This design was run with modified .lib files in place of the original ASAP7 PDK's. Gate delays, capacitances and power were changed (see the excerpt below), so these are not the results of the original ASAP7. The PDK's .lef, .gds and wire RC files are unchanged.

--- src/rtl/utm_engine_if.sv ---
// Bus bundle for utm_engine: program port, tape load, run handshake and live machine outputs.
// Optional UTM_SINGLE_STEP_EN adds the step_en qualifier to the bundle.
interface utm_engine_if #(
    parameter int TAPE_LEN = 16,
    parameter int STATE_W  = 3,
    parameter int STEP_W   = 12,
    parameter int HW       = $clog2(TAPE_LEN)
) ();
    logic                 prog_we;
    logic [STATE_W:0]     prog_addr;
    logic [STATE_W+3:0]   prog_data;
    logic                 load;
    logic [TAPE_LEN-1:0]  tape_in;
    logic [HW-1:0]        head_init;
    logic                 start;
`ifdef UTM_SINGLE_STEP_EN
    logic                 step_en;
`endif
    logic                 busy;
    logic                 done;
    logic                 err_bounds;
    logic                 err_timeout;
    logic [TAPE_LEN-1:0]  tape_out;
    logic [HW-1:0]        head_pos;
    logic [STATE_W-1:0]   state_out;
    logic [STEP_W-1:0]    step_cnt;

    modport master (
        output prog_we, prog_addr, prog_data, load, tape_in, head_init, start,
`ifdef UTM_SINGLE_STEP_EN
        output step_en,
`endif
        input  busy, done, err_bounds, err_timeout, tape_out, head_pos, state_out, step_cnt
    );

    modport slave (
        input  prog_we, prog_addr, prog_data, load, tape_in, head_init, start,
`ifdef UTM_SINGLE_STEP_EN
        input  step_en,
`endif
        output busy, done, err_bounds, err_timeout, tape_out, head_pos, state_out, step_cnt
    );
endinterface

--- src/rtl/utm_engine.sv ---
// Programmable single-tape binary Turing machine: loadable transition table, one transition per enabled RUN cycle.
// Define UTM_SINGLE_STEP_EN to gate transitions with bus.step_en.
module utm_engine #(
    parameter int TAPE_LEN = 16,
    parameter int STATE_W  = 3,
    parameter int STEP_W   = 12,
    parameter int HW       = $clog2(TAPE_LEN)
) (
    input  logic         clk,
    input  logic         rst_n,
    utm_engine_if.slave  bus
);
    localparam int ENT_W = STATE_W + 4;
    localparam int NENT  = 2 ** (STATE_W + 1);

    typedef enum logic {S_IDLE, S_RUN} fsm_e;

    fsm_e                fsm_q, fsm_d;
    logic [TAPE_LEN-1:0] tape_q, tape_d;
    logic [HW-1:0]       head_q, head_d;
    logic [STATE_W-1:0]  st_q, st_d;
    logic [STEP_W-1:0]   step_q, step_d;
    logic                done_q, done_d;
    logic                eb_q, eb_d;
    logic                et_q, et_d;
    logic [ENT_W-1:0]    table_q [NENT];

    logic                sym;
    logic [ENT_W-1:0]    ent;
    logic                e_halt;
    logic [1:0]          e_move;
    logic                e_wsym;
    logic [STATE_W-1:0]  e_next;
    logic [STEP_W-1:0]   step_inc;
    logic                hit_lo, hit_hi, fault, limit_hit;
    logic                step_go;
    logic [HW-1:0]       head_clamp;

`ifdef UTM_SINGLE_STEP_EN
    assign step_go = bus.step_en;
`else
    assign step_go = 1'b1;
`endif

    // Combinational table lookup for the cell under the head
    assign sym       = tape_q[head_q];
    assign ent       = table_q[{st_q, sym}];
    assign e_halt    = ent[STATE_W+3];
    assign e_move    = ent[STATE_W+2:STATE_W+1];
    assign e_wsym    = ent[STATE_W];
    assign e_next    = ent[STATE_W-1:0];
    assign step_inc  = step_q + STEP_W'(1);
    assign hit_lo    = (e_move == 2'b10) && (head_q == '0);
    assign hit_hi    = (e_move == 2'b01) && (head_q == HW'(TAPE_LEN - 1));
    assign fault     = !e_halt && (hit_lo || hit_hi);
    assign limit_hit = !e_halt && (step_inc == '1);

    always_comb begin
        head_clamp = bus.head_init;
        if (int'(bus.head_init) >= TAPE_LEN) head_clamp = HW'(TAPE_LEN - 1);
    end

    always_comb begin
        fsm_d  = fsm_q;
        tape_d = tape_q;
        head_d = head_q;
        st_d   = st_q;
        step_d = step_q;
        done_d = 1'b0;
        eb_d   = eb_q;
        et_d   = et_q;
        case (fsm_q)
            S_IDLE: begin
                if (bus.load) begin
                    tape_d = bus.tape_in;
                    head_d = head_clamp;
                end else if (bus.start) begin
                    step_d = '0;
                    eb_d   = 1'b0;
                    et_d   = 1'b0;
                    st_d   = '0;
                    fsm_d  = S_RUN;
                end
            end
            S_RUN: begin
                if (step_go) begin
                    tape_d[head_q] = e_wsym;
                    step_d         = step_inc;
                    if (e_halt) begin
                        done_d = 1'b1;
                        fsm_d  = S_IDLE;
                    end else begin
                        // A fault keeps head and state; only the write lands
                        if (fault) begin
                            eb_d = 1'b1;
                        end else begin
                            st_d = e_next;
                            if (e_move == 2'b01) head_d = head_q + HW'(1);
                            else if (e_move == 2'b10) head_d = head_q - HW'(1);
                        end
                        if (limit_hit) et_d = 1'b1;
                        if (fault || limit_hit) begin
                            done_d = 1'b1;
                            fsm_d  = S_IDLE;
                        end
                    end
                end
            end
            default: fsm_d = S_IDLE;
        endcase
    end

    always_ff @(posedge clk) begin
        if (!rst_n) begin
            fsm_q  <= S_IDLE;
            tape_q <= '0;
            head_q <= '0;
            st_q   <= '0;
            step_q <= '0;
            done_q <= 1'b0;
            eb_q   <= 1'b0;
            et_q   <= 1'b0;
        end else begin
            fsm_q  <= fsm_d;
            tape_q <= tape_d;
            head_q <= head_d;
            st_q   <= st_d;
            step_q <= step_d;
            done_q <= done_d;
            eb_q   <= eb_d;
            et_q   <= et_d;
        end
    end

    // Program store; reset wipes it so a restart without reprogramming runs the all-zero machine
    always_ff @(posedge clk) begin
        if (!rst_n) begin
            for (int i = 0; i < NENT; i++) table_q[i] <= '0;
        end else if (bus.prog_we && (fsm_q == S_IDLE)) begin
            table_q[bus.prog_addr] <= bus.prog_data;
        end
    end

    assign bus.busy        = (fsm_q == S_RUN);
    assign bus.done        = done_q;
    assign bus.err_bounds  = eb_q;
    assign bus.err_timeout = et_q;
    assign bus.tape_out    = tape_q;
    assign bus.head_pos    = head_q;
    assign bus.state_out   = st_q;
    assign bus.step_cnt    = step_q;
endmodule

--- src/flat_wrapper.sv ---
// flat-port wrapper written by rule: the top's interface ports become plain ports
module utm_engine_flat 
#(
    parameter int TAPE_LEN = 16,
    parameter int STATE_W  = 3,
    parameter int STEP_W   = 12,
    parameter int HW       = $clog2(TAPE_LEN)
)
  (clk, rst_n, bus_prog_we, bus_prog_addr, bus_prog_data, bus_load, bus_tape_in, bus_head_init, bus_start, bus_busy, bus_done, bus_err_bounds, bus_err_timeout, bus_tape_out, bus_head_pos, bus_state_out, bus_step_cnt);
  utm_engine_if #(.TAPE_LEN(TAPE_LEN), .STATE_W(STATE_W), .STEP_W(STEP_W), .HW(HW)) bus_i ();
  input  logic clk;
  input  logic rst_n;
  input wire logic [$bits(bus_i.prog_we)-1:0] bus_prog_we;
  input wire logic [$bits(bus_i.prog_addr)-1:0] bus_prog_addr;
  input wire logic [$bits(bus_i.prog_data)-1:0] bus_prog_data;
  input wire logic [$bits(bus_i.load)-1:0] bus_load;
  input wire logic [$bits(bus_i.tape_in)-1:0] bus_tape_in;
  input wire logic [$bits(bus_i.head_init)-1:0] bus_head_init;
  input wire logic [$bits(bus_i.start)-1:0] bus_start;
  output wire logic [$bits(bus_i.busy)-1:0] bus_busy;
  output wire logic [$bits(bus_i.done)-1:0] bus_done;
  output wire logic [$bits(bus_i.err_bounds)-1:0] bus_err_bounds;
  output wire logic [$bits(bus_i.err_timeout)-1:0] bus_err_timeout;
  output wire logic [$bits(bus_i.tape_out)-1:0] bus_tape_out;
  output wire logic [$bits(bus_i.head_pos)-1:0] bus_head_pos;
  output wire logic [$bits(bus_i.state_out)-1:0] bus_state_out;
  output wire logic [$bits(bus_i.step_cnt)-1:0] bus_step_cnt;
  assign bus_i.prog_we = bus_prog_we;
  assign bus_i.prog_addr = bus_prog_addr;
  assign bus_i.prog_data = bus_prog_data;
  assign bus_i.load = bus_load;
  assign bus_i.tape_in = bus_tape_in;
  assign bus_i.head_init = bus_head_init;
  assign bus_i.start = bus_start;
  assign bus_busy = bus_i.busy;
  assign bus_done = bus_i.done;
  assign bus_err_bounds = bus_i.err_bounds;
  assign bus_err_timeout = bus_i.err_timeout;
  assign bus_tape_out = bus_i.tape_out;
  assign bus_head_pos = bus_i.head_pos;
  assign bus_state_out = bus_i.state_out;
  assign bus_step_cnt = bus_i.step_cnt;
  utm_engine #(.TAPE_LEN(TAPE_LEN), .STATE_W(STATE_W), .STEP_W(STEP_W), .HW(HW)) u_core (.clk(clk), .rst_n(rst_n), .bus(bus_i));
endmodule
--- config.mk ---
export PLATFORM = asap7
export DESIGN_NAME = utm_engine_flat
export DESIGN_NICKNAME = d
export VERILOG_FILES = /design/src/rtl/utm_engine_if.sv /design/src/rtl/utm_engine.sv /design/src/flat_wrapper.sv
export SDC_FILE = /design/constraint.sdc
export NUM_CORES = 1
export LEC_CHECK = 0
export BUFFER_PORTS_ARGS = -buffer_cell BUFx4_ASAP7_75t_R
export CAP_MARGIN = 20
export CORE_ASPECT_RATIO = 0.5
export CORE_MARGIN = 2
export CORE_UTILIZATION = 45
export CORNER = TC
export CTS_CLUSTER_SIZE = 25
export DETAILED_ROUTE_END_ITERATION = 8
export PLACE_DENSITY = 0.67
export SYNTH_ARGS = -nofsm -noshare
export SYNTH_HDL_FRONTEND = slang
export SYNTH_SLANG_ARGS = --single-unit
export TC_NLDM_LIB_FILES = /design/modified/asap7sc7p5t_AO_RVT_TT_nldm_211120.lib /design/modified/asap7sc7p5t_INVBUF_RVT_TT_nldm_220122.lib /design/modified/asap7sc7p5t_OA_RVT_TT_nldm_211120.lib /design/modified/asap7sc7p5t_SIMPLE_RVT_TT_nldm_211120.lib /design/modified/asap7sc7p5t_SEQ_RVT_TT_nldm_220123.lib
--- constraint.sdc ---
# times in ps, capacitances in fF
create_clock -name clk -period 700 [get_ports clk]
set_input_delay 70 -clock clk [delete_from_list [all_inputs] [get_ports clk]]
set_output_delay 70 -clock clk [all_outputs]
set_load 1 [all_outputs]
--- asap7_excerpts/config.mk ---
# Some lines of asap7/config.mk
# A value set with ?= is a default, which the design's own settings replace.
export DONT_USE_CELLS          = *x1p*_ASAP7* *xp*_ASAP7*
export DONT_USE_CELLS          += SDF* ICG*
export IO_PLACER_H             ?= M4
export IO_PLACER_V             ?= M5
export PLACE_DENSITY ?= 0.60
export MIN_ROUTING_LAYER       ?= M2
export MIN_CLK_ROUTING_LAYER   ?= M4
export MAX_ROUTING_LAYER       ?= M7
--- asap7_excerpts/tech.lef ---
# Some lines of asap7/lef/asap7_tech_1x_201209.lef
LAYER M1
  TYPE ROUTING ;
  DIRECTION VERTICAL ;
  PITCH 0.036 ;
  WIDTH 0.018 ;
END M1
LAYER M2
  TYPE ROUTING ;
  DIRECTION HORIZONTAL ;
  WIDTH 0.018 ;
  PITCH 0.045 0.036 ;
END M2
LAYER M3
  TYPE ROUTING ;
  DIRECTION VERTICAL ;
  PITCH 0.036 ;
  WIDTH 0.018 ;
END M3
LAYER M4
  TYPE ROUTING ;
  DIRECTION HORIZONTAL ;
  PITCH 0.048 ;
  WIDTH 0.024 ;
END M4
LAYER M5
  TYPE ROUTING ;
  DIRECTION VERTICAL ;
  PITCH 0.048 ;
  WIDTH 0.024 ;
END M5
LAYER M6
  TYPE ROUTING ;
  DIRECTION HORIZONTAL ;
  PITCH 0.064 ;
  WIDTH 0.032 ;
END M6
LAYER M7
  TYPE ROUTING ;
  DIRECTION VERTICAL ;
  PITCH 0.064 ;
  WIDTH 0.032 ;
  TYPE ROUTING ;
  DIRECTION VERTICAL ;
END M7
# Some lines of asap7/lef/asap7sc7p5t_28_R_1x_220121a.lef
SITE asap7sc7p5t
  CLASS CORE ;
  SIZE 0.054 BY 0.270 ;
END asap7sc7p5t
--- asap7_excerpts/setRC.tcl ---
# Some lines of asap7/setRC.tcl
# kohm/um and fF/um, for estimates until the routed wires are extracted.
set_layer_rc -layer M2 -resistance 4.62311E-02 -capacitance 1.84542E-01
set_layer_rc -layer M3 -resistance 3.63251E-02 -capacitance 1.53955E-01
set_layer_rc -layer M4 -resistance 2.03083E-02 -capacitance 1.89434E-01
set_layer_rc -layer M5 -resistance 1.93005E-02 -capacitance 1.71593E-01
set_layer_rc -layer M6 -resistance 1.18619E-02 -capacitance 1.76146E-01
set_layer_rc -layer M7 -resistance 1.25311E-02 -capacitance 1.47030E-01
set_wire_rc -signal -resistance 3.23151E-02 -capacitance 1.73323E-01
set_wire_rc -clock -resistance 5.13971E-02 -capacitance 1.44549E-01
--- asap7_excerpts/modified/cells.lib ---
/* modified .lib (not the original values) */
/* An excerpt, not the whole library; the values are the modified ones that the flow read. It holds,
   for a selection of cell families, the type with the most instances after synthesis of the first
   run. It also covers part of the worst setup path after layout of the first run. Delay tables are
   given for some arcs of that path, cut to the rows and columns near its slews and loads. Of an
   arc's conditions, only those that set its delay on the path are kept. Further tables are
   examples, with their first few index points only. All files have the units and conditions of the
   first. Other cells, attributes and tables are omitted. */
/* /design/modified/asap7sc7p5t_AO_RVT_TT_nldm_211120.lib (modified) */
library (asap7sc7p5t_AO_RVT_TT_nldm_211120) {
  delay_model : table_lookup;
  capacitive_load_unit (1,ff);
  leakage_power_unit : "1pW";
  time_unit : "1ps";
  voltage_unit : "1V";
  nom_voltage : 0.7;
  lu_table_template (delay_template_7x7_x1) {
    variable_1 : input_net_transition;
    variable_2 : total_output_net_capacitance;
  }
  power_lut_template (power_template_7x7_x1) {
    variable_1 : input_transition_time;
    variable_2 : total_output_net_capacitance;
  }
  cell (AO21x1_ASAP7_75t_R) {
    area : 0.08748;
    leakage_power () {
      value : 93.4264;
    }
    pin (Y) {
      direction : output;
      function : "(A1 * A2) + (B)";
      internal_power () {
        related_pin : "B";
        when : "(!A1 * !A2)";
        rise_power (power_template_7x7_x1) {
          index_1 ("5, 10");
          index_2 ("0.72, 1.44, 2.88");
          values ( \
            "0.0656968, 0.0683319, 0.0704893", \
            "0.0629928, 0.065479, 0.0677157" \
          );
        }
      }
    }
    pin (A1) {
      direction : input;
      capacitance : 0.834037;
    }
    pin (A2) {
      direction : input;
      capacitance : 0.85503;
    }
    pin (B) {
      direction : input;
      capacitance : 0.856106;
    }
  }
  cell (AO21x2_ASAP7_75t_R) {
    area : 0.10206;
    pin (Y) {
      direction : output;
      function : "(A1 * A2) + (B)";
      timing () {
        related_pin : "B";
        timing_sense : positive_unate;
        timing_type : combinational;
        when : "(!A1 * A2)";
        cell_fall (delay_template_7x7_x1) {
          index_1 ("10, 20, 40");
          index_2 ("2.88, 5.76, 11.52");
          values ( \
            "45.4697, 54.1558, 69.3842", \
            "49.3714, 58.0613, 73.2886", \
            "56.7555, 65.3828, 80.6563" \
          );
        }
      }
    }
    pin (A1) {
      direction : input;
      capacitance : 0.834509;
    }
    pin (A2) {
      direction : input;
      capacitance : 0.8577;
    }
    pin (B) {
      direction : input;
      capacitance : 0.858669;
    }
  }
}
/* /design/modified/asap7sc7p5t_INVBUF_RVT_TT_nldm_220122.lib (modified) */
library (asap7sc7p5t_INVBUF_RVT_TT_nldm_211120) {
  lu_table_template (delay_template_7x7_x1) {
    variable_1 : input_net_transition;
    variable_2 : total_output_net_capacitance;
  }
  cell (BUFx2_ASAP7_75t_R) {
    area : 0.0729;
    leakage_power () {
      value : 106.412;
    }
    pin (Y) {
      direction : output;
      function : "A";
    }
    pin (A) {
      direction : input;
      capacitance : 0.801418;
    }
  }
  cell (BUFx6f_ASAP7_75t_R) {
    area : 0.1458;
    pin (Y) {
      direction : output;
      function : "A";
      timing () {
        related_pin : "A";
        timing_sense : positive_unate;
        timing_type : combinational;
        cell_fall (delay_template_7x7_x1) {
          index_1 ("20, 40, 80");
          index_2 ("2.88, 5.76, 11.52");
          values ( \
            "25.0873, 27.7051, 32.1511", \
            "32.183, 34.9307, 39.5312", \
            "41.9826, 44.9737, 49.7661" \
          );
        }
      }
    }
    pin (A) {
      direction : input;
      capacitance : 1.80431;
    }
  }
  cell (INVx1_ASAP7_75t_R) {
    area : 0.04374;
    leakage_power () {
      value : 80.8309;
    }
    pin (Y) {
      direction : output;
      function : "!A";
    }
    pin (A) {
      direction : input;
      capacitance : 0.619928;
    }
  }
  cell (INVx4_ASAP7_75t_R) {
    area : 0.08748;
    pin (Y) {
      direction : output;
      function : "!A";
      timing () {
        related_pin : "A";
        timing_sense : negative_unate;
        timing_type : combinational;
        cell_fall (delay_template_7x7_x1) {
          index_1 ("20, 40");
          index_2 ("2.88, 5.76, 11.52");
          values ( \
            "10.9468, 14.759, 20.6267", \
            "14.337, 19.6676, 27.5622" \
          );
        }
      }
    }
    pin (A) {
      direction : input;
      capacitance : 2.33645;
    }
  }
}
/* /design/modified/asap7sc7p5t_OA_RVT_TT_nldm_211120.lib (modified) */
library (asap7sc7p5t_OA_RVT_TT_nldm_211120) {
  lu_table_template (delay_template_7x7_x1) {
    variable_1 : input_net_transition;
    variable_2 : total_output_net_capacitance;
  }
  cell (OA211x2_ASAP7_75t_R) {
    area : 0.11664;
    leakage_power () {
      value : 251.929;
    }
    pin (Y) {
      direction : output;
      function : "(A1 * B * C) + (A2 * B * C)";
      timing () {
        related_pin : "B";
        timing_sense : positive_unate;
        timing_type : combinational;
        when : "(A1 * A2 * C)";
        cell_fall (delay_template_7x7_x1) {
          index_1 ("5, 10");
          index_2 ("1.44, 2.88");
          values ( \
            "32.6337, 36.3622", \
            "34.2569, 38.0166" \
          );
        }
      }
    }
    pin (A1) {
      direction : input;
      capacitance : 0.58571;
    }
    pin (A2) {
      direction : input;
      capacitance : 0.62029;
    }
    pin (B) {
      direction : input;
      capacitance : 0.472574;
    }
    pin (C) {
      direction : input;
      capacitance : 0.485345;
    }
  }
}
/* /design/modified/asap7sc7p5t_SIMPLE_RVT_TT_nldm_211120.lib (modified) */
library (asap7sc7p5t_SIMPLE_RVT_TT_nldm_211120) {
  lu_table_template (delay_template_7x7_x1) {
    variable_1 : input_net_transition;
    variable_2 : total_output_net_capacitance;
  }
  power_lut_template (power_template_7x7_x1) {
    variable_1 : input_transition_time;
    variable_2 : total_output_net_capacitance;
  }
  cell (AND2x2_ASAP7_75t_R) {
    area : 0.08748;
    pin (Y) {
      direction : output;
      function : "(A * B)";
      timing () {
        related_pin : "A";
        timing_sense : positive_unate;
        timing_type : combinational;
        cell_fall (delay_template_7x7_x1) {
          index_1 ("10, 20, 40");
          index_2 ("1.44, 2.88");
          values ( \
            "19.118, 21.9593", \
            "22.3692, 25.1077", \
            "28.213, 31.0303" \
          );
        }
      }
    }
    pin (A) {
      direction : input;
      capacitance : 0.686323;
    }
    pin (B) {
      direction : input;
      capacitance : 0.747377;
    }
  }
  cell (AND3x1_ASAP7_75t_R) {
    area : 0.08748;
    leakage_power () {
      value : 114.866;
    }
    pin (Y) {
      direction : output;
      function : "(A * B * C)";
      internal_power () {
        related_pin : "C";
        rise_power (power_template_7x7_x1) {
          index_1 ("5, 10");
          index_2 ("0.72, 1.44");
          values ( \
            "0.0682664, 0.0712442", \
            "0.0660215, 0.0688629" \
          );
        }
      }
    }
    pin (A) {
      direction : input;
      capacitance : 0.837452;
    }
    pin (B) {
      direction : input;
      capacitance : 0.785281;
    }
    pin (C) {
      direction : input;
      capacitance : 0.784252;
    }
  }
  cell (FAx1_ASAP7_75t_R) {
    area : 0.20412;
    leakage_power () {
      value : 229.164;
    }
    pin (CON) {
      direction : output;
      function : "(!A * !B) + (!A * !CI) + (!B * !CI)";
      timing () {
        related_pin : "CI";
        timing_sense : negative_unate;
        timing_type : combinational;
        when : "(!A * B)";
        cell_rise (delay_template_7x7_x1) {
          index_1 ("5, 10, 20");
          index_2 ("0.72, 1.44, 2.88");
          values ( \
            "20.1968, 26.5511, 39.0001", \
            "21.8788, 28.2066, 40.6658", \
            "25.1684, 31.5913, 44.0335" \
          );
        }
      }
    }
    pin (SN) {
      direction : output;
      function : "(A * B * !CI) + (A * !B * CI) + (!A * B * CI) + (!A * !B * !CI)";
    }
    pin (A) {
      direction : input;
      capacitance : 2.68563;
    }
    pin (B) {
      direction : input;
      capacitance : 2.93516;
    }
    pin (CI) {
      direction : input;
      capacitance : 2.19686;
    }
  }
  cell (NAND2x1_ASAP7_75t_R) {
    area : 0.08748;
    leakage_power () {
      value : 101.271;
    }
    pin (Y) {
      direction : output;
      function : "(!A) + (!B)";
    }
    pin (A) {
      direction : input;
      capacitance : 1.35655;
    }
    pin (B) {
      direction : input;
      capacitance : 1.35675;
    }
  }
  cell (NAND2x2_ASAP7_75t_R) {
    area : 0.1458;
    pin (Y) {
      direction : output;
      function : "(!A) + (!B)";
      timing () {
        related_pin : "B";
        timing_sense : negative_unate;
        timing_type : combinational;
        cell_rise (delay_template_7x7_x1) {
          index_1 ("20, 40, 80");
          index_2 ("2.88, 5.76, 11.52");
          values ( \
            "14.2122, 19.1532, 28.8524", \
            "19.023, 25.269, 35.2899", \
            "25.9542, 34.364, 47.0424" \
          );
        }
      }
    }
    pin (A) {
      direction : input;
      capacitance : 2.63321;
    }
    pin (B) {
      direction : input;
      capacitance : 2.79414;
    }
  }
  cell (NOR3x1_ASAP7_75t_R) {
    area : 0.16038;
    leakage_power () {
      value : 119.918;
    }
    pin (Y) {
      direction : output;
      function : "(!A * !B * !C)";
      timing () {
        related_pin : "A";
        timing_sense : negative_unate;
        timing_type : combinational;
        cell_rise (delay_template_7x7_x1) {
          index_1 ("5, 10, 20");
          index_2 ("0.72, 1.44");
          values ( \
            "7.42231, 9.84239", \
            "8.51318, 11.0004", \
            "10.4546, 13.3149" \
          );
        }
      }
    }
    pin (A) {
      direction : input;
      capacitance : 1.4869;
    }
    pin (B) {
      direction : input;
      capacitance : 1.44438;
    }
    pin (C) {
      direction : input;
      capacitance : 1.39578;
    }
  }
  cell (OR3x1_ASAP7_75t_R) {
    area : 0.08748;
    leakage_power () {
      value : 154.107;
    }
    pin (Y) {
      direction : output;
      function : "(A) + (B) + (C)";
    }
    pin (A) {
      direction : input;
      capacitance : 0.656575;
    }
    pin (B) {
      direction : input;
      capacitance : 0.613899;
    }
    pin (C) {
      direction : input;
      capacitance : 0.614216;
    }
  }
  cell (OR3x2_ASAP7_75t_R) {
    area : 0.10206;
    pin (Y) {
      direction : output;
      function : "(A) + (B) + (C)";
      timing () {
        related_pin : "B";
        timing_sense : positive_unate;
        timing_type : combinational;
        cell_fall (delay_template_7x7_x1) {
          index_1 ("20, 40");
          index_2 ("5.76, 11.52, 23.04");
          values ( \
            "58.7773, 72.1604, 96.0865", \
            "64.6321, 77.949, 101.864" \
          );
        }
      }
    }
    pin (A) {
      direction : input;
      capacitance : 0.656521;
    }
    pin (B) {
      direction : input;
      capacitance : 0.611734;
    }
    pin (C) {
      direction : input;
      capacitance : 0.644322;
    }
  }
  cell (XNOR2x2_ASAP7_75t_R) {
    area : 0.16038;
    leakage_power () {
      value : 193.96;
    }
    pin (Y) {
      direction : output;
      function : "(A * B) + (!A * !B)";
      timing () {
        related_pin : "B";
        timing_sense : positive_unate;
        timing_type : combinational;
        when : "A";
        cell_rise (delay_template_7x7_x1) {
          index_1 ("40, 80, 160");
          index_2 ("1.44, 2.88");
          values ( \
            "39.6226, 44.1853", \
            "49.3727, 54.0259", \
            "62.7498, 67.6822" \
          );
        }
      }
    }
    pin (A) {
      direction : input;
      capacitance : 1.42008;
    }
    pin (B) {
      direction : input;
      capacitance : 1.37291;
    }
  }
}
/* /design/modified/asap7sc7p5t_SEQ_RVT_TT_nldm_220123.lib (modified) */
library (asap7sc7p5t_SEQ_RVT_TT_nldm_220123) {
  lu_table_template (delay_template_7x7) {
    variable_1 : input_net_transition;
    variable_2 : total_output_net_capacitance;
  }
  power_lut_template (passive_power_template_7x1) {
    variable_1 : input_transition_time;
  }
  cell (DFFHQNx1_ASAP7_75t_R) {
    area : 0.2916;
    leakage_power () {
      value : 307.848;
    }
    pin (QN) {
      direction : output;
      function : "IQN";
      timing () {
        related_pin : "CLK";
        timing_sense : non_unate;
        timing_type : rising_edge;
        cell_fall (delay_template_7x7) {
          index_1 ("10, 20");
          index_2 ("2.88, 5.76");
          values ( \
            "84.3495, 101.623", \
            "88.8965, 106.174" \
          );
        }
      }
    }
    pin (CLK) {
      direction : input;
      capacitance : 0.712104;
      internal_power () {
        when : "(!D * !QN)";
        fall_power (passive_power_template_7x1) {
          index_1 ("5, 10");
          values ( \
            "0.476285, 0.473436" \
          );
        }
      }
    }
    pin (D) {
      direction : input;
      capacitance : 0.838233;
    }
    ff (IQN,IQNN) {
      clocked_on : "CLK";
      next_state : "!D";
    }
  }
}
Results with the modified .lib:
* Yosys cells after proc, flatten, opt, wreduce, memory -nomap -nowiden
Memory sizes are Yosys's and may differ from the RTL's.
Cells that the tools add are included.
** Operators by class
- Bitwise gates (word level) :: 1
- Eq/ne operators :: 12
- Magnitude comparators :: 2
- $add $sub $neg :: 3
- Multiplexer cells :: 43
- Reductions and logical operators :: 17
** Operator list (number)
- case mux 16 bit (2 select lines) :: 1
- two-way mux 12 bit :: 2
- two-way mux 4 bit :: 6
- case mux 12 bit (2 select lines) :: 1
- two-way mux 1 bit :: 19
- bitwise mux 16 bit :: 1
- two-way mux 16 bit :: 1
- AND reduction 4 bit :: 4
- inequality test 2 bit (second input constant) :: 7
- adder 12 x 1 -> 12 bit (second input constant) :: 1
- equality test 12 bit (second input constant) :: 1
- two-way mux 3 bit :: 4
- case mux 4 bit (2 select lines) :: 1
- two-way mux 7 bit :: 1
- OR reduction 7 bit :: 1
- logical AND 1 bit :: 6
- case mux 1 bit (2 select lines) :: 3
- case mux 3 bit (2 select lines) :: 1
- < comparator 4 x 5 -> 1 bit (second input constant) :: 1
- adder 4 x 1 -> 4 bit (second input constant) :: 1
- binary-select mux 1 bit (select 4 bit) :: 1
- demux 1 bit (select 4 bit) :: 1
- equality test 4 bit (second input constant) :: 1
- >= comparator 4 x 1 -> 1 bit (second input constant) :: 1
- other kinds (9) :: 11
** Word-level totals
- Memory bits (writable) :: 112
- Output and inout bits :: 39
- Word-level logic and storage cells :: 87
- Memories :: 1
- Bits in registers :: 39
** Memory list
- u_core.table_q :: words 16, bits a word 7, rd ports 1, clocked after Yosys merged registers in 0, write ports 16, RTL line utm_engine.sv:26 : logic [ENT_W-1:0] table_q [NENT];

* Logic depth before layout (Yosys ltp)
Gate-level depths: netlist of the first run.
An unclocked memory read counts as a cell.
- Word-level depth :: 11
- Depth in mapped cells :: 16
- Gate-level depth less buffers :: 14

* Worst setup path after synthesis of the first run
No wires, ideal clock.
- Path kind :: flip-flop to flip-flop
- From :: register u_core.head_q[1] (netlist: u_core.bus.head_pos[1])
- To :: register u_core.head_q[2] (netlist: u_core.bus.head_pos[2])
- Data required time :: 675.5 ps
- Stages on the path, launching flop included :: 17
- Path slack :: -47.1 ps
- Clock period less this slack :: 747.1 ps
- Path buffers :: 3
- Library setup time :: 24.5 ps
- Arrival time :: 722.6 ps
- Cell sequence :: DFFHQNx1 -> BUFx6f -> BUFx12f -> OA211x2 -> AO21x2 -> OR3x2 -> BUFx6f -> AND4x1 -> OR5x1 -> AO32x2 -> NAND2x2 -> INVx4 -> FAx1 -> XNOR2x2 -> XNOR2x2 -> OA211x2 -> AOI211x1
** On the way
- Cells in the longest elaborated chain, start to end :: 9
- Elaborated cells on any way between the ends :: 23
** Ends and longest elaborated chain
- start, declared :: RTL line utm_engine.sv:20 : logic [HW-1:0] head_q, head_d;
- start signal, assigned :: RTL line utm_engine.sv:117 : head_q <= '0;
- start signal, assigned :: RTL line utm_engine.sv:126 : head_q <= head_d;
- binary-select mux 1 bit (select 4 bit) :: RTL line utm_engine.sv:46 : assign sym = tape_q[head_q];
- two-way mux 1 bit (implied by the code) :: RTL line utm_engine.sv:46
- memory read (16 x 7 bit)
- equality test 2 bit or equality test 2 x 1 -> 1 bit (tied branches)
- logical AND 1 bit (on tied branches) :: RTL line utm_engine.sv:53, utm_engine.sv:54
- logical OR 1 bit :: RTL line utm_engine.sv:55 : assign fault = !e_halt && (hit_lo || hit_hi);
- logical AND 1 bit :: RTL line utm_engine.sv:55
- inequality test 2 bit (no source line)
- AND reduction 4 bit (no source line)
Several ways; a longest one is shown, not always the timed one. The select of a mux whose other input is x is not followed.
A chain may end at the register's enable or synchronous reset.

* Final worst setup path of the first run
- From :: register u_core.head_q[0] (netlist: u_core.bus.head_pos[0])
- To :: register u_core.head_q[2] (netlist: u_core.bus.head_pos[2])
Same word-level chain as after synthesis.

* Use of the excerpt's cells after synthesis of the first run
** Instances and area
- INVx1 :: number 161, area 7.042 µm²
- DFFHQNx1 :: number 151, area 44.032 µm²
- AND3x1 :: number 145, area 12.685 µm²
- AO21x1 :: number 142, area 12.422 µm²
- OA211x2 :: number 73, area 8.515 µm²
- OR3x1 :: number 65, area 5.686 µm²
- BUFx2 :: number 64, area 4.666 µm²
- AND2x2 :: number 49, area 4.287 µm²
- NAND2x1 :: number 38, area 3.324 µm²
- NOR3x1 :: number 20, area 3.208 µm²
- XNOR2x2 :: number 5, area 0.802 µm²
- BUFx6f :: number 4, area 0.583 µm²
- AO21x2 :: number 3, area 0.306 µm²
- FAx1 :: number 1, area 0.204 µm²
- NAND2x2 :: number 1, area 0.146 µm²
- OR3x2 :: number 1, area 0.102 µm²
- INVx4 :: number 1, area 0.087 µm²
- types not in the excerpt (22) :: number 132, area 14.624 µm²
- total :: number 1056, area 122.720 µm²

* Slew, load and delay along the final worst setup path of the first run
Loads are pin plus wire capacitance. Wire resistance can move a delay away from a plain table lookup.
** Start of the path
- Path kind :: flip-flop to flip-flop
- Clock arrival at the launching flip-flop :: 116.8 ps
** Arcs
- DFFHQNx1 :: timing arc CLK -> QN, edge in and out rise -> fall, wire delay to the input 0.0 ps, input slew 19.3 ps, load 3.73 fF, arc delay 93.5 ps, arrival at the output 210.4 ps
- BUFx6f :: timing arc A -> Y, edge in and out fall -> fall, wire delay to the input 0.4 ps, input slew 57.8 ps, load 6.59 fF, arc delay 39.8 ps, arrival at the output 250.5 ps
- AND2x2 :: timing arc A -> Y, edge in and out fall -> fall, wire delay to the input 0.4 ps, input slew 17.0 ps, load 0.53 fF, arc delay 19.6 ps, arrival at the output 270.6 ps
- OA211x2 :: timing arc B -> Y, edge in and out fall -> fall, wire delay to the input 0.0 ps, input slew 8.0 ps, load 0.93 fF, arc delay 32.3 ps, arrival at the output 302.9 ps
- AO21x2 :: timing arc B -> Y, edge in and out fall -> fall, wire delay to the input 0.1 ps, input slew 12.6 ps, load 3.21 fF, arc delay 47.1 ps, arrival at the output 350.1 ps
- OR3x2 :: timing arc B -> Y, edge in and out fall -> fall, wire delay to the input 0.8 ps, input slew 27.0 ps, load 12.43 fF, arc delay 74.6 ps, arrival at the output 425.4 ps
- AND4x1 :: timing arc D -> Y, edge in and out fall -> fall, wire delay to the input 2.4 ps, input slew 67.2 ps, load 0.63 fF, arc delay 28.5 ps, arrival at the output 456.4 ps
- OR5x1 :: timing arc D -> Y, edge in and out fall -> fall, wire delay to the input 0.0 ps, input slew 8.2 ps, load 0.77 fF, arc delay 55.3 ps, arrival at the output 511.7 ps
- AO32x2 :: timing arc A3 -> Y, edge in and out fall -> fall, wire delay to the input 0.1 ps, input slew 21.8 ps, load 4.16 fF, arc delay 73.0 ps, arrival at the output 584.8 ps
- NAND2x2 :: timing arc B -> Y, edge in and out fall -> rise, wire delay to the input 0.7 ps, input slew 39.7 ps, load 3.52 fF, arc delay 20.2 ps, arrival at the output 605.7 ps
- INVx4 :: timing arc A -> Y, edge in and out rise -> fall, wire delay to the input 0.3 ps, input slew 26.9 ps, load 3.99 fF, arc delay 13.6 ps, arrival at the output 619.5 ps
- FAx1 :: timing arc CI -> CON, edge in and out fall -> rise, wire delay to the input 0.5 ps, input slew 15.7 ps, load 1.41 fF, arc delay 29.9 ps, arrival at the output 649.8 ps
- XNOR2x2 :: timing arc B -> Y, edge in and out rise -> rise, wire delay to the input 0.1 ps, input slew 49.7 ps, load 1.46 fF, arc delay 42.0 ps, arrival at the output 691.9 ps
- XNOR2x2 :: timing arc B -> Y, edge in and out rise -> fall, wire delay to the input 0.1 ps, input slew 16.0 ps, load 0.81 fF, arc delay 42.7 ps, arrival at the output 734.8 ps
- OA211x2 :: timing arc A2 -> Y, edge in and out fall -> fall, wire delay to the input 0.1 ps, input slew 11.6 ps, load 1.43 fF, arc delay 30.9 ps, arrival at the output 765.8 ps
- AOI211x1 :: timing arc B -> Y, edge in and out fall -> rise, wire delay to the input 0.1 ps, input slew 16.1 ps, load 0.92 fF, arc delay 25.5 ps, arrival at the output 791.4 ps
** End of the path
- Arrival time :: 791.5 ps
- Data required time :: 792.5 ps
- Path slack :: 1.0 ps

Results with the modified .lib:
==> results of run 1 <==
## layout make-up
| type | instances | area share |
|---|---|---|
| clock buffers | 21 | 0.0437 |
| clock inverters | 11 | 0.0195 |
| inverters | 164 | 0.0520 |
| multi-input cells | 667 | 0.469 |
| flip-flops and latches | 151 | 0.316 |
| well taps | 84 | 0.0176 |
| repair buffers | 112 | 0.0819 |
## power groups by stage
stage	combinational (mW)	sequential (mW)	clock, mW
after detailed placement	0.127	0.231	0
after global placement	0.127	0.231	0
final	0.132	0.222	0.398
after floorplan	0.102	0.229	0
after CTS	0.128	0.222	0.399
after global routing	0.137	0.222	0.408
## tightest hold or removal path: cells and delay by family
kind,cells,cell delay (ps)
compound gates,2,39
buf+inv,1,26
simple gates,1,9
## cells in the final DEF (no fill, tap or decap), drive strengths merged, types with 3 or more instances in the layout
cell       n
NOR3      20
OA21      30
OR3       66
INV      168
OR2        9
AO32       3
NOR2      12
AO21     145
AND2      49
DFFHQN   151
AND5       3
AND3     145
AOI211     4
AND4      26
OA31       3
XNOR2      5
BUF      133
CKINVDC    7
OAI22      5
NAND2     39
OR4        6
OA211     73
OR5        8
OAI21     10
## how the worst min path moves through the flow
| stage | endpoint | slack [ps] | cells after the start |
|---|---|---|---|
| global route | u_core.bus.tape_out[2] | 8 | 3 |
| global placement | u_core.bus.err_bounds | 71 | 1 |
| floorplan | u_core.bus.err_bounds | 69 | 1 |
| detailed placement | u_core.bus.err_timeout | 71 | 1 |
| finish | u_core.bus.head_pos[0] | 9 | 4 |
| CTS | u_core.bus.head_pos[0] | 3 | 4 |
## stage by stage
step	std cells	instance area, sq um
detailed placement	1173	130
finish	1210	140
floorplan	1056	123
global placement	1173	130
global route	1210	140
CTS	1205	139
## cell families (layout without fill, tap and decap cells)
family	count (synthesis)	count (layout)	share of synthesized area
adder cells (fa/ha/maj)	1	1	0.00166
flip-flops	151	151	0.359
XOR/XNOR	6	6	0.00784
AND/OR/NAND/NOR	383	383	0.292
AO/OA/AOI/OAI	277	277	0.232
buffers and inverters	238	308	0.108
## routing by layer
layer	track usage	vias to the layer above	routed length, um
M7	0	-	0
M6	0	0	0
M5	0.0187	0	88
M4	0.0249	83	316
M3	0.159	654	1400
M2	0.204	5315	1230
M1	-	3753	-
## state kept, by name (all words and copies together) (netlist names), 3 cells and up
signal,count
u_core.bus.state_out,3
u_core.table_q,112
u_core.bus.head_pos,4
u_core.bus.step_cnt,12
u_core.bus.tape_out,16
## repair_timing
action,CTS,global route
setup endpoints to repair,0,3
gates resized for setup,0,2
setup buffers,0,3
hold buffers,0,0
==> results.py, run 1 <==
metrics = {
    "synth": {
        "synth_most_common_cell": "INVx1",
        "synth_common_cells": "161 x INVx1, 151 x DFFHQNx1, 145 x AND3x1",
        "synth_top_area_share": 0.359,
        "syn_avg_cell_area_sq_um": 0.116,
        "syn_inst": 1056,
        "ys_seq_area_frac": 0.359,
        "synth_warnings": 1,
        "yosysTopAreaCell": "DFFHQNx1",
        "synth_async_sr_flop_share": 0,
        "synthFlopType": "DFFHQNx1",
        "synth.distinct_cells": 39,
        "syn_area_sq_um": 123,
        "synth_area_leaders": "DFFHQNx1 36%, AND3x1 10%, AO21x1 10%",
        "synth_seq_cells": 151,
        "synth_nets": 1093,
    },
    "critical_path": {
        "cp_num_buf_inv": 2,
        "cp_max_fo": 13,
        "worst_setup_path_end_kind": "flip-flop",
        "crit_chain": "BUFx6f > AND2x2 > OA211x2 > AO21x2 > OR3x2 > AND4x1 > OR5x1 > AO32x2 > NAND2x2 > INVx4 > FAx1 > XNOR2x2 > XNOR2x2 > OA211x2 > AOI211x1",
        "crit_path_start_kind": "flip-flop",
        "worstSetupEndpoint": "u_core.bus.head_pos[2]",
        "r2r.worst_path.cells": 15,
        "critPathKind": "reg2reg",
        "slowest_delay_ps": 94,
        "worstReg2RegStart": "u_core.bus.head_pos[0]",
        "ff2ff_setup_slack_ps": 1,
        "cp-startpoint": "u_core.bus.head_pos[0]",
        "path_depth": 15,
        "cp.required_ps": 792,
        "crit_arrival_ps": 791,
        "crit_family": "compound AO/OA/AOI/OAI gates",
        "critPathSlowestCell": "DFFHQNx1",
        "rr_endpoint": "u_core.bus.head_pos[2]",
    },
    "grt": {
        "grt_pass1_wl_mm": 4.59,
        "gr-total-overflow": 0,
        "grt_usage": 0.0837,
        "grt_max_degree": 80,
        "grt_pass1_vias": 8697,
    },
    "cts": {
        "numCtsBuffers": 17,
        "cts_tree": "built",
        "clk_latency_ps": 118,
        "cts_sinks": 151,
        "root_buffer": "BUFx8",
        "clockBufferDepth": 2,
        "cts_max_level": 4,
        "path_clk_slew_ps": 19,
    },
    "route": {
        "wl_per_cell_um": 2.50,
        "drt_wl_total_mm": 3.03,
        "first_iter_violations": 254,
        "drcViolationCount": 0,
        "vias_per_cell": 8.10,
        "dr.pass1.iters": 4,
        "ant_nets": 0,
        "via_count": 9805,
    },
    "die": {
        "die_x_um": 27.4,
        "core-area_sq_um": 264,
        "initial_core_util": 0.465,
        "rows": 42,
        "io-pin-count": 75,
        "die_area_sq_um": 429,
        "chipHeight_um": 15.7,
    },
    "sta": {
        "worstMarginPinSlew_ps": 225,
        "fin_crit_ps": 699,
        "period_share": 0.999,
        "relSlewSlack": 0.298,
        "skew_ps": 13.5,
        "slew_viol_final": 0,
        "setup_tns_ps": 0,
        "hold_viol": 0,
        "final-setup-viol-count": 0,
        "fmax_mhz": 1430,
        "setup_ws_ps": 0.980,
        "rsz0062_at_grt": "yes",
        "fin_hold_ws_ps": 8.89,
    },
    "power_and_ir_drop": {
        "share_comb_of_total_power": 0.175,
        "p_seq_frac": 0.296,
        "p_int_mw": 0.493,
        "power_frac_clock": 0.529,
        "p_leak_nw": 168,
        "switchingPower_mw": 0.258,
        "ir_drop_mv": 2.64,
        "report.power.total_mw": 0.752,
        "power_density_nw_per_um2": 5390,
        "switching_share": 0.343,
    },
    "placed_design": {
        "globalplace.congestion": 0.572,
        "detailed_place_hpwl_mm": 2.18,
        "port_buffers": 74,
        "dp_slack_ps": 6.68,
    },
    "layout": {
        "layout-drive-gt1-share": 0.291,
        "final-seq-area_sq_um": 44.1,
        "syn_to_final_growth_pct": 13.7,
        "fill_cells": 1390,
        "antennaDiodeCount": 0,
        "nNetsFinal": 1150,
        "finish.utilization": 0.529,
        "multi_input_area_sq_um": 65.5,
    },
    "min_path": {
        "hold_start": "bus_head_init[0]",
        "min-delay-path-class": "in2reg",
    },
    "outcome": {
        "outcome": "finished, final reports clean",
    },
    "run": {
        "max_cap_violations": 0,
    },
}
(Power assumes the default switching activity.)
==> inputs of run 2 (changes only) <==
--- a/config.mk
+++ b/config.mk
@@ -13,7 +13,6 @@
 export CORNER = TC
 export CTS_CLUSTER_SIZE = 25
 export DETAILED_ROUTE_END_ITERATION = 8
-export PLACE_DENSITY = 0.67
 export SYNTH_ARGS = -nofsm -noshare
 export SYNTH_HDL_FRONTEND = slang
 export SYNTH_SLANG_ARGS = --single-unit
==> constraint.sdc (replaced) <==
# times in ps, capacitances in fF
create_clock -name clk -period 670 [get_ports clk]
set_input_delay 67 -clock clk [delete_from_list [all_inputs] [get_ports clk]]
set_output_delay 67 -clock clk [all_outputs]
set_load 1 [all_outputs]
Results with the modified .lib:
==> run 2 against run 1 <==
The flow now finishes with violations (setup timing). Clock power is 13% higher. Register-to-register slack worse by 17 ps. Via count is 2.0% higher. Clock skew is 1.9 ps lower. Sequential power is 4% higher. Die area stayed put. Routed wire length is 5.3% higher. Count of clock-buffer cells in the layout stayed put. Critical path type unchanged. Largest cell class unchanged. Highest routed layer unchanged.
==> results.py, run 2 (synthesis gave the netlist of run 1 again) <==
metrics = {
    "outcome": {
        "outcome": "finished, violations left",
        "violations": "setup timing",
    },
    "critical_path": {
        "crit_family": "compound AO/OA/AOI/OAI gates",
        "worst_setup_path_end_kind": "flip-flop",
        "cp_common_cell": "OA211x2",
        "critPathKind": "reg2reg",
        "slowest_delay_ps": 106,
        "crit_path_start_kind": "flip-flop",
        "critPathSlowestCell": "DFFHQNx2",
        "cp_max_fo": 8,
        "cp.required_ps": 761,
        "cp_num_buf_inv": 3,
        "crit_chain": "BUFx3 > NOR2x1 > OA211x2 > AO21x2 > OR3x2 > BUFx6f > BUFx4f > OA211x2 > OA211x2 > OR4x1 > AND3x1 > AO221x2 > OA211x2 > AOI211x1",
        "crit_arrival_ps": 777,
    },
    "layout": {
        "layout-drive-gt1-share": 0.306,
        "antennaDiodeCount": 0,
        "layout_commonest_cell": "INVx1",
        "layout.cells.non_filler": 1232,
        "nNetsFinal": 1172,
        "top_register": "u_core.table_q",
        "finish.utilization": 0.540,
        "largest_reg_flops": 112,
        "syn_to_final_growth_pct": 16.0,
        "layout_common_cells": "160 x INVx1, 147 x DFFHQNx1, 145 x AND3x1",
    },
    "cts": {
        "cts_tree": "built",
        "path_clk_slew_ps": 20,
        "cts_max_level": 4,
        "cts_sinks": 151,
        "numCtsBuffers": 17,
        "root_buffer": "BUFx8",
        "clk_latency_ps": 117,
        "clockBufferDepth": 2,
    },
    "die": {
        "core-area_sq_um": 264,
        "die_area_sq_um": 429,
        "die_x_um": 27.4,
        "io-pin-count": 75,
        "initial_core_util": 0.465,
        "chipHeight_um": 15.7,
        "rows": 42,
    },
    "sta": {
        "final-setup-viol-count": 3,
        "period_share": 1.02,
        "skew_ps": 11.5,
        "rsz0062_at_grt": "yes",
        "setup_ws_ps": -16.4,
        "hold_viol": 0,
        "relSlewSlack": 0.349,
        "fmax_mhz": 1460,
        "setup_tns_ps": -41.0,
        "slew_viol_final": 0,
        "fin_crit_ps": 686,
        "worstMarginPinSlew_ps": 208,
    },
    "run": {
        "max_cap_violations": 0,
    },
    "route": {
        "via_count": 9998,
        "drt_wl_total_mm": 3.19,
        "first_iter_violations": 252,
        "dr.pass1.iters": 4,
        "vias_per_cell": 8.12,
        "m2Wirelength_mm": 1.35,
        "wl_m4_um": 303,
        "drcViolationCount": 0,
        "wl_per_cell_um": 2.59,
        "ant_nets": 0,
        "m3_length_mm": 1.44,
    },
    "placed_design": {
        "detailed_place_hpwl_mm": 2.26,
        "port_buffers": 74,
        "dp_cells": 1192,
        "globalplace.congestion": 0.586,
    },
    "power_and_ir_drop": {
        "p_int_mw": 0.551,
        "power_density_nw_per_um2": 5830,
        "ir_drop_mv": 2.53,
        "power_frac_clock": 0.544,
        "share_comb_of_total_power": 0.178,
        "p_seq_frac": 0.278,
        "p_leak_nw": 172,
        "switching_share": 0.337,
        "switchingPower_mw": 0.279,
    },
    "grt": {
        "grt_pass1_vias": 8681,
        "grt_util_m3": 0.161,
        "grt_pass1_wl_mm": 4.78,
        "grt_max_degree": 89,
        "busiest_layer": "M2",
        "gr-total-overflow": 0,
        "globalRoutem2Util": 0.220,
        "grt_usage": 0.0888,
        "grtUsagem4": 0.0277,
    },
    "min_path": {
        "min-delay-path-class": "in2reg",
    },
}
## run 2: per-stage QoR
step                setup slack, ps  power (mW)  hold slack (ps)  cell area (sq um)
floorplan                     -62.4       0.347             69.5                123
global placement              -24.0       0.382             71.7                132
detailed placement            -28.3       0.383             73.2                132
CTS                           -16.2       0.833             1.26                142
global route                  -36.9       0.850             1.85                142
finish                        -16.4       0.830             5.39                142
## run 2: per-layer routing
layer / vias up / part of all wire
M1: 3797 / -
M2: 5492 / 0.42
M3: 619 / 0.45
M4: 90 / 0.095
M5: 0 / 0.031
M6: 0 / 0
M7: - / 0
## run 2: path summary, 6_finish.rpt
check / from / endpoint / slack (ps) / depth (start not counted)
setup / recovery: u_core.bus.head_pos[2] / u_core.bus.head_pos[0] / -16 / 14
hold / removal: bus_head_init[2] / u_core.bus.head_pos[2] / 5 / 4
hold reg to reg: u_core.bus.err_timeout / u_core.bus.err_timeout / 73 / 1
setup reg to reg: u_core.bus.head_pos[2] / u_core.bus.head_pos[0] / -16 / 14
## run 2: what timing repair did
action	CTS	global route
pin swaps	12	2
endpoints found under the setup margin	4	14
resized for setup	4	0
hold buffers	0	0
endpoints found under the hold margin	0	0
setup buffers	5	3
## run 2: area by class of cell
type / instances / area (sq um)
clock buffer: 21 / 6.74
clock inverter: 11 / 2.84
fill: 1403 / 122
inverter: 164 / 7.28
multi-input combinational: 667 / 65.5
sequential: 151 / 44.1
tap: 84 / 2.45
timing repair buffer: 134 / 13.5
## run 2: power by group through the flow
| stage | registers [mW] | logic (mW) | clock network (mW) |
|---|---|---|---|
| after floorplan | 0.240 | 0.107 | 0 |
| after global placement | 0.240 | 0.143 | 0 |
| after detailed placement | 0.240 | 0.143 | 0 |
| after CTS | 0.231 | 0.147 | 0.455 |
| after global routing | 0.231 | 0.154 | 0.465 |
| final | 0.231 | 0.148 | 0.451 |
## run 2: worst min-delay path: cells and delay by family
| kind | cells | cell delay [ps] |
|---|---|---|
| AO/OA/AOI/OAI | 2 | 39 |
| buffers and inverters | 1 | 26 |
| AND/OR/NAND/NOR | 1 | 10 |
==> inputs of run 3 (changes only) <==
--- a/config.mk
+++ b/config.mk
@@ -13,6 +13,7 @@
 export CORNER = TC
 export CTS_CLUSTER_SIZE = 25
 export DETAILED_ROUTE_END_ITERATION = 8
+export SLEW_MARGIN = 30
 export SYNTH_ARGS = -nofsm -noshare
 export SYNTH_HDL_FRONTEND = slang
 export SYNTH_SLANG_ARGS = --single-unit
==> constraint.sdc (replaced) <==
# times in ps, capacitances in fF
create_clock -name clk -period 670 [get_ports clk]
set_input_delay 33.5 -clock clk [delete_from_list [all_inputs] [get_ports clk]]
set_output_delay 33.5 -clock clk [all_outputs]
set_load 1 [all_outputs]
Results with the modified .lib:
==> run 3 against run 2 <==
The flow still finishes with violations (setup timing). First-iteration DRC count is 1.2% lower. Die area stayed put. Critical path depth is 2 higher. Via count is 2.7% higher. Register-to-register slack hardly changed. Sequential share of layout area is 0.91 points lower. Final cell count is 4.6% higher. Critical path type unchanged. Critical endpoint is now u_core.bus.head_pos[2].
==> results.py, run 3 (synthesis gave the netlist of run 1 again) <==
metrics = {
    "placed_design": {
        "globalplace.congestion": 0.586,
        "dp_cells": 1192,
        "port_buffers": 74,
        "dp_slack_ps": -28.3,
        "detailed_place_hpwl_mm": 2.26,
    },
    "sta": {
        "fin_crit_ps": 685,
        "rsz0062_at_grt": "yes",
        "final-setup-viol-count": 3,
        "setup_ws_ps": -15.4,
        "setup_tns_ps": -38.4,
        "period_share": 1.02,
        "slew_viol_final": 0,
        "relSlewSlack": 0.292,
        "worstMarginPinSlew_ps": 226,
        "hold_viol": 0,
        "fmax_mhz": 1460,
        "skew_ps": 12.1,
    },
    "layout": {
        "largest_reg_flops": 112,
        "nNetsFinal": 1229,
        "syn_to_final_growth_pct": 19.6,
        "layout-drive-gt1-share": 0.339,
        "layout_common_cells": "160 x INVx1, 147 x DFFHQNx1, 145 x AND3x1",
        "antennaDiodeCount": 0,
        "layout.cells.non_filler": 1289,
        "top_register": "u_core.table_q",
        "layout_commonest_cell": "INVx1",
        "fill_cells": 1407,
    },
    "die": {
        "io-pin-count": 75,
        "initial_core_util": 0.465,
        "die_x_um": 27.4,
        "rows": 42,
        "chipHeight_um": 15.7,
        "core-area_sq_um": 264,
        "die_area_sq_um": 429,
    },
    "route": {
        "wl_per_cell_um": 2.54,
        "dr.pass1.iters": 4,
        "drcViolationCount": 0,
        "via_count": 10270,
        "drt_wl_total_mm": 3.27,
        "first_iter_violations": 249,
        "vias_per_cell": 7.97,
        "ant_nets": 0,
    },
    "grt": {
        "grt_pass1_wl_mm": 4.93,
        "busiest_layer": "M2",
        "grtUsagem4": 0.0276,
        "grt_max_degree": 89,
        "grt_usage": 0.0914,
        "gr-total-overflow": 0,
        "grt_util_m3": 0.169,
        "globalRoutem2Util": 0.226,
        "grt_pass1_vias": 8988,
    },
    "critical_path": {
        "worst_setup_path_end_kind": "flip-flop",
        "cp.required_ps": 763,
        "critPathKind": "reg2reg",
        "cp_max_fo": 7,
        "crit_arrival_ps": 778,
        "crit_path_start_kind": "flip-flop",
    },
    "cts": {
        "clockBufferDepth": 2,
        "cts_tree": "built",
        "numCtsBuffers": 17,
        "cts_sinks": 151,
        "clk_latency_ps": 117,
        "cts_max_level": 4,
        "root_buffer": "BUFx8",
        "path_clk_slew_ps": 22,
    },
    "outcome": {
        "outcome": "finished, violations left",
        "violations": "setup timing",
    },
    "run": {
        "max_cap_violations": 0,
    },
    "min_path": {
        "min-delay-path-class": "in2reg",
    },
    "power_and_ir_drop": {
        "p_leak_nw": 176,
        "power_density_nw_per_um2": 5710,
        "ir_drop_mv": 2.53,
    },
}
run 3: final cells by class:
type / instances / area, sq um / share of cell area
clock buffer: 21 / 6.74 / 0.0459
clock inverter: 11 / 2.84 / 0.0194
inverter: 164 / 7.28 / 0.0496
multi-input combinational: 667 / 65.5 / 0.447
sequential: 151 / 44.1 / 0.300
tap: 84 / 2.45 / 0.0167
timing repair buffer: 191 / 17.8 / 0.121
run 3: timing repair:
item | in CTS | in global routing
endpoints found under the setup margin | 4 | 15
hold endpoints to repair | 143 | 0
gates resized for setup | 4 | 2
setup buffers | 5 | 9
hold buffers | 51 | 0
pin swaps | 12 | 4
run 3: critical path, cell delays in order, from the launching register on:
cell and delay [ps]:
DFFHQNx2 106, BUFx3 37, NOR2x1 8, OA211x2 33, AO21x2 46, BUFx6f 30, OR3x1 36, OA211x2 35
OR5x1 54, AO32x2 69, NAND2x2 20, INVx4 14, FAx1 30, XNOR2x2 43, XNOR2x2 43, OA211x2 31
AOI211x1 25
run 3: per-layer routing:
metal	routed length, um	vias up
M1	-	3911
M2	1360	5652
M3	1490	617
M4	317	90
M5	96	0
M6	0	0
M7	0	-
run 3: path summary, 6_finish.rpt:
kind | depth (start not counted) | start | slack [ps] | to
worst max-delay path | 16 | u_core.bus.head_pos[2] | -15 | u_core.bus.head_pos[2]
worst min-delay path | 3 | bus_prog_data[1] | 8 | u_core.table_q[5][1]
worst min register to register | 1 | u_core.bus.err_timeout | 72 | u_core.bus.err_timeout
worst max register to register | 16 | u_core.bus.head_pos[2] | -15 | u_core.bus.head_pos[2]
run 3: power breakdown:
group / internal (mW) / switching, mW
Combinational: 0.0671 / 0.0878
Clock: 0.261 / 0.190
Sequential: 0.227 / 0.00386
run 3: through the flow:
step / power [mW] / instance area [sq um] / hold slack (ps) / util
6_report: 0.837 / 147 / 8.08 / 0.556
5_1_grt: 0.857 / 147 / 2.10 / 0.556
4_1_cts: 0.839 / 146 / 4.11 / 0.552
3_5_place_dp: 0.383 / 132 / 73.2 / 0.500
3_3_place_gp: 0.382 / 132 / 71.7 / 0.500
2_1_floorplan: 0.347 / 123 / 50.2 / -
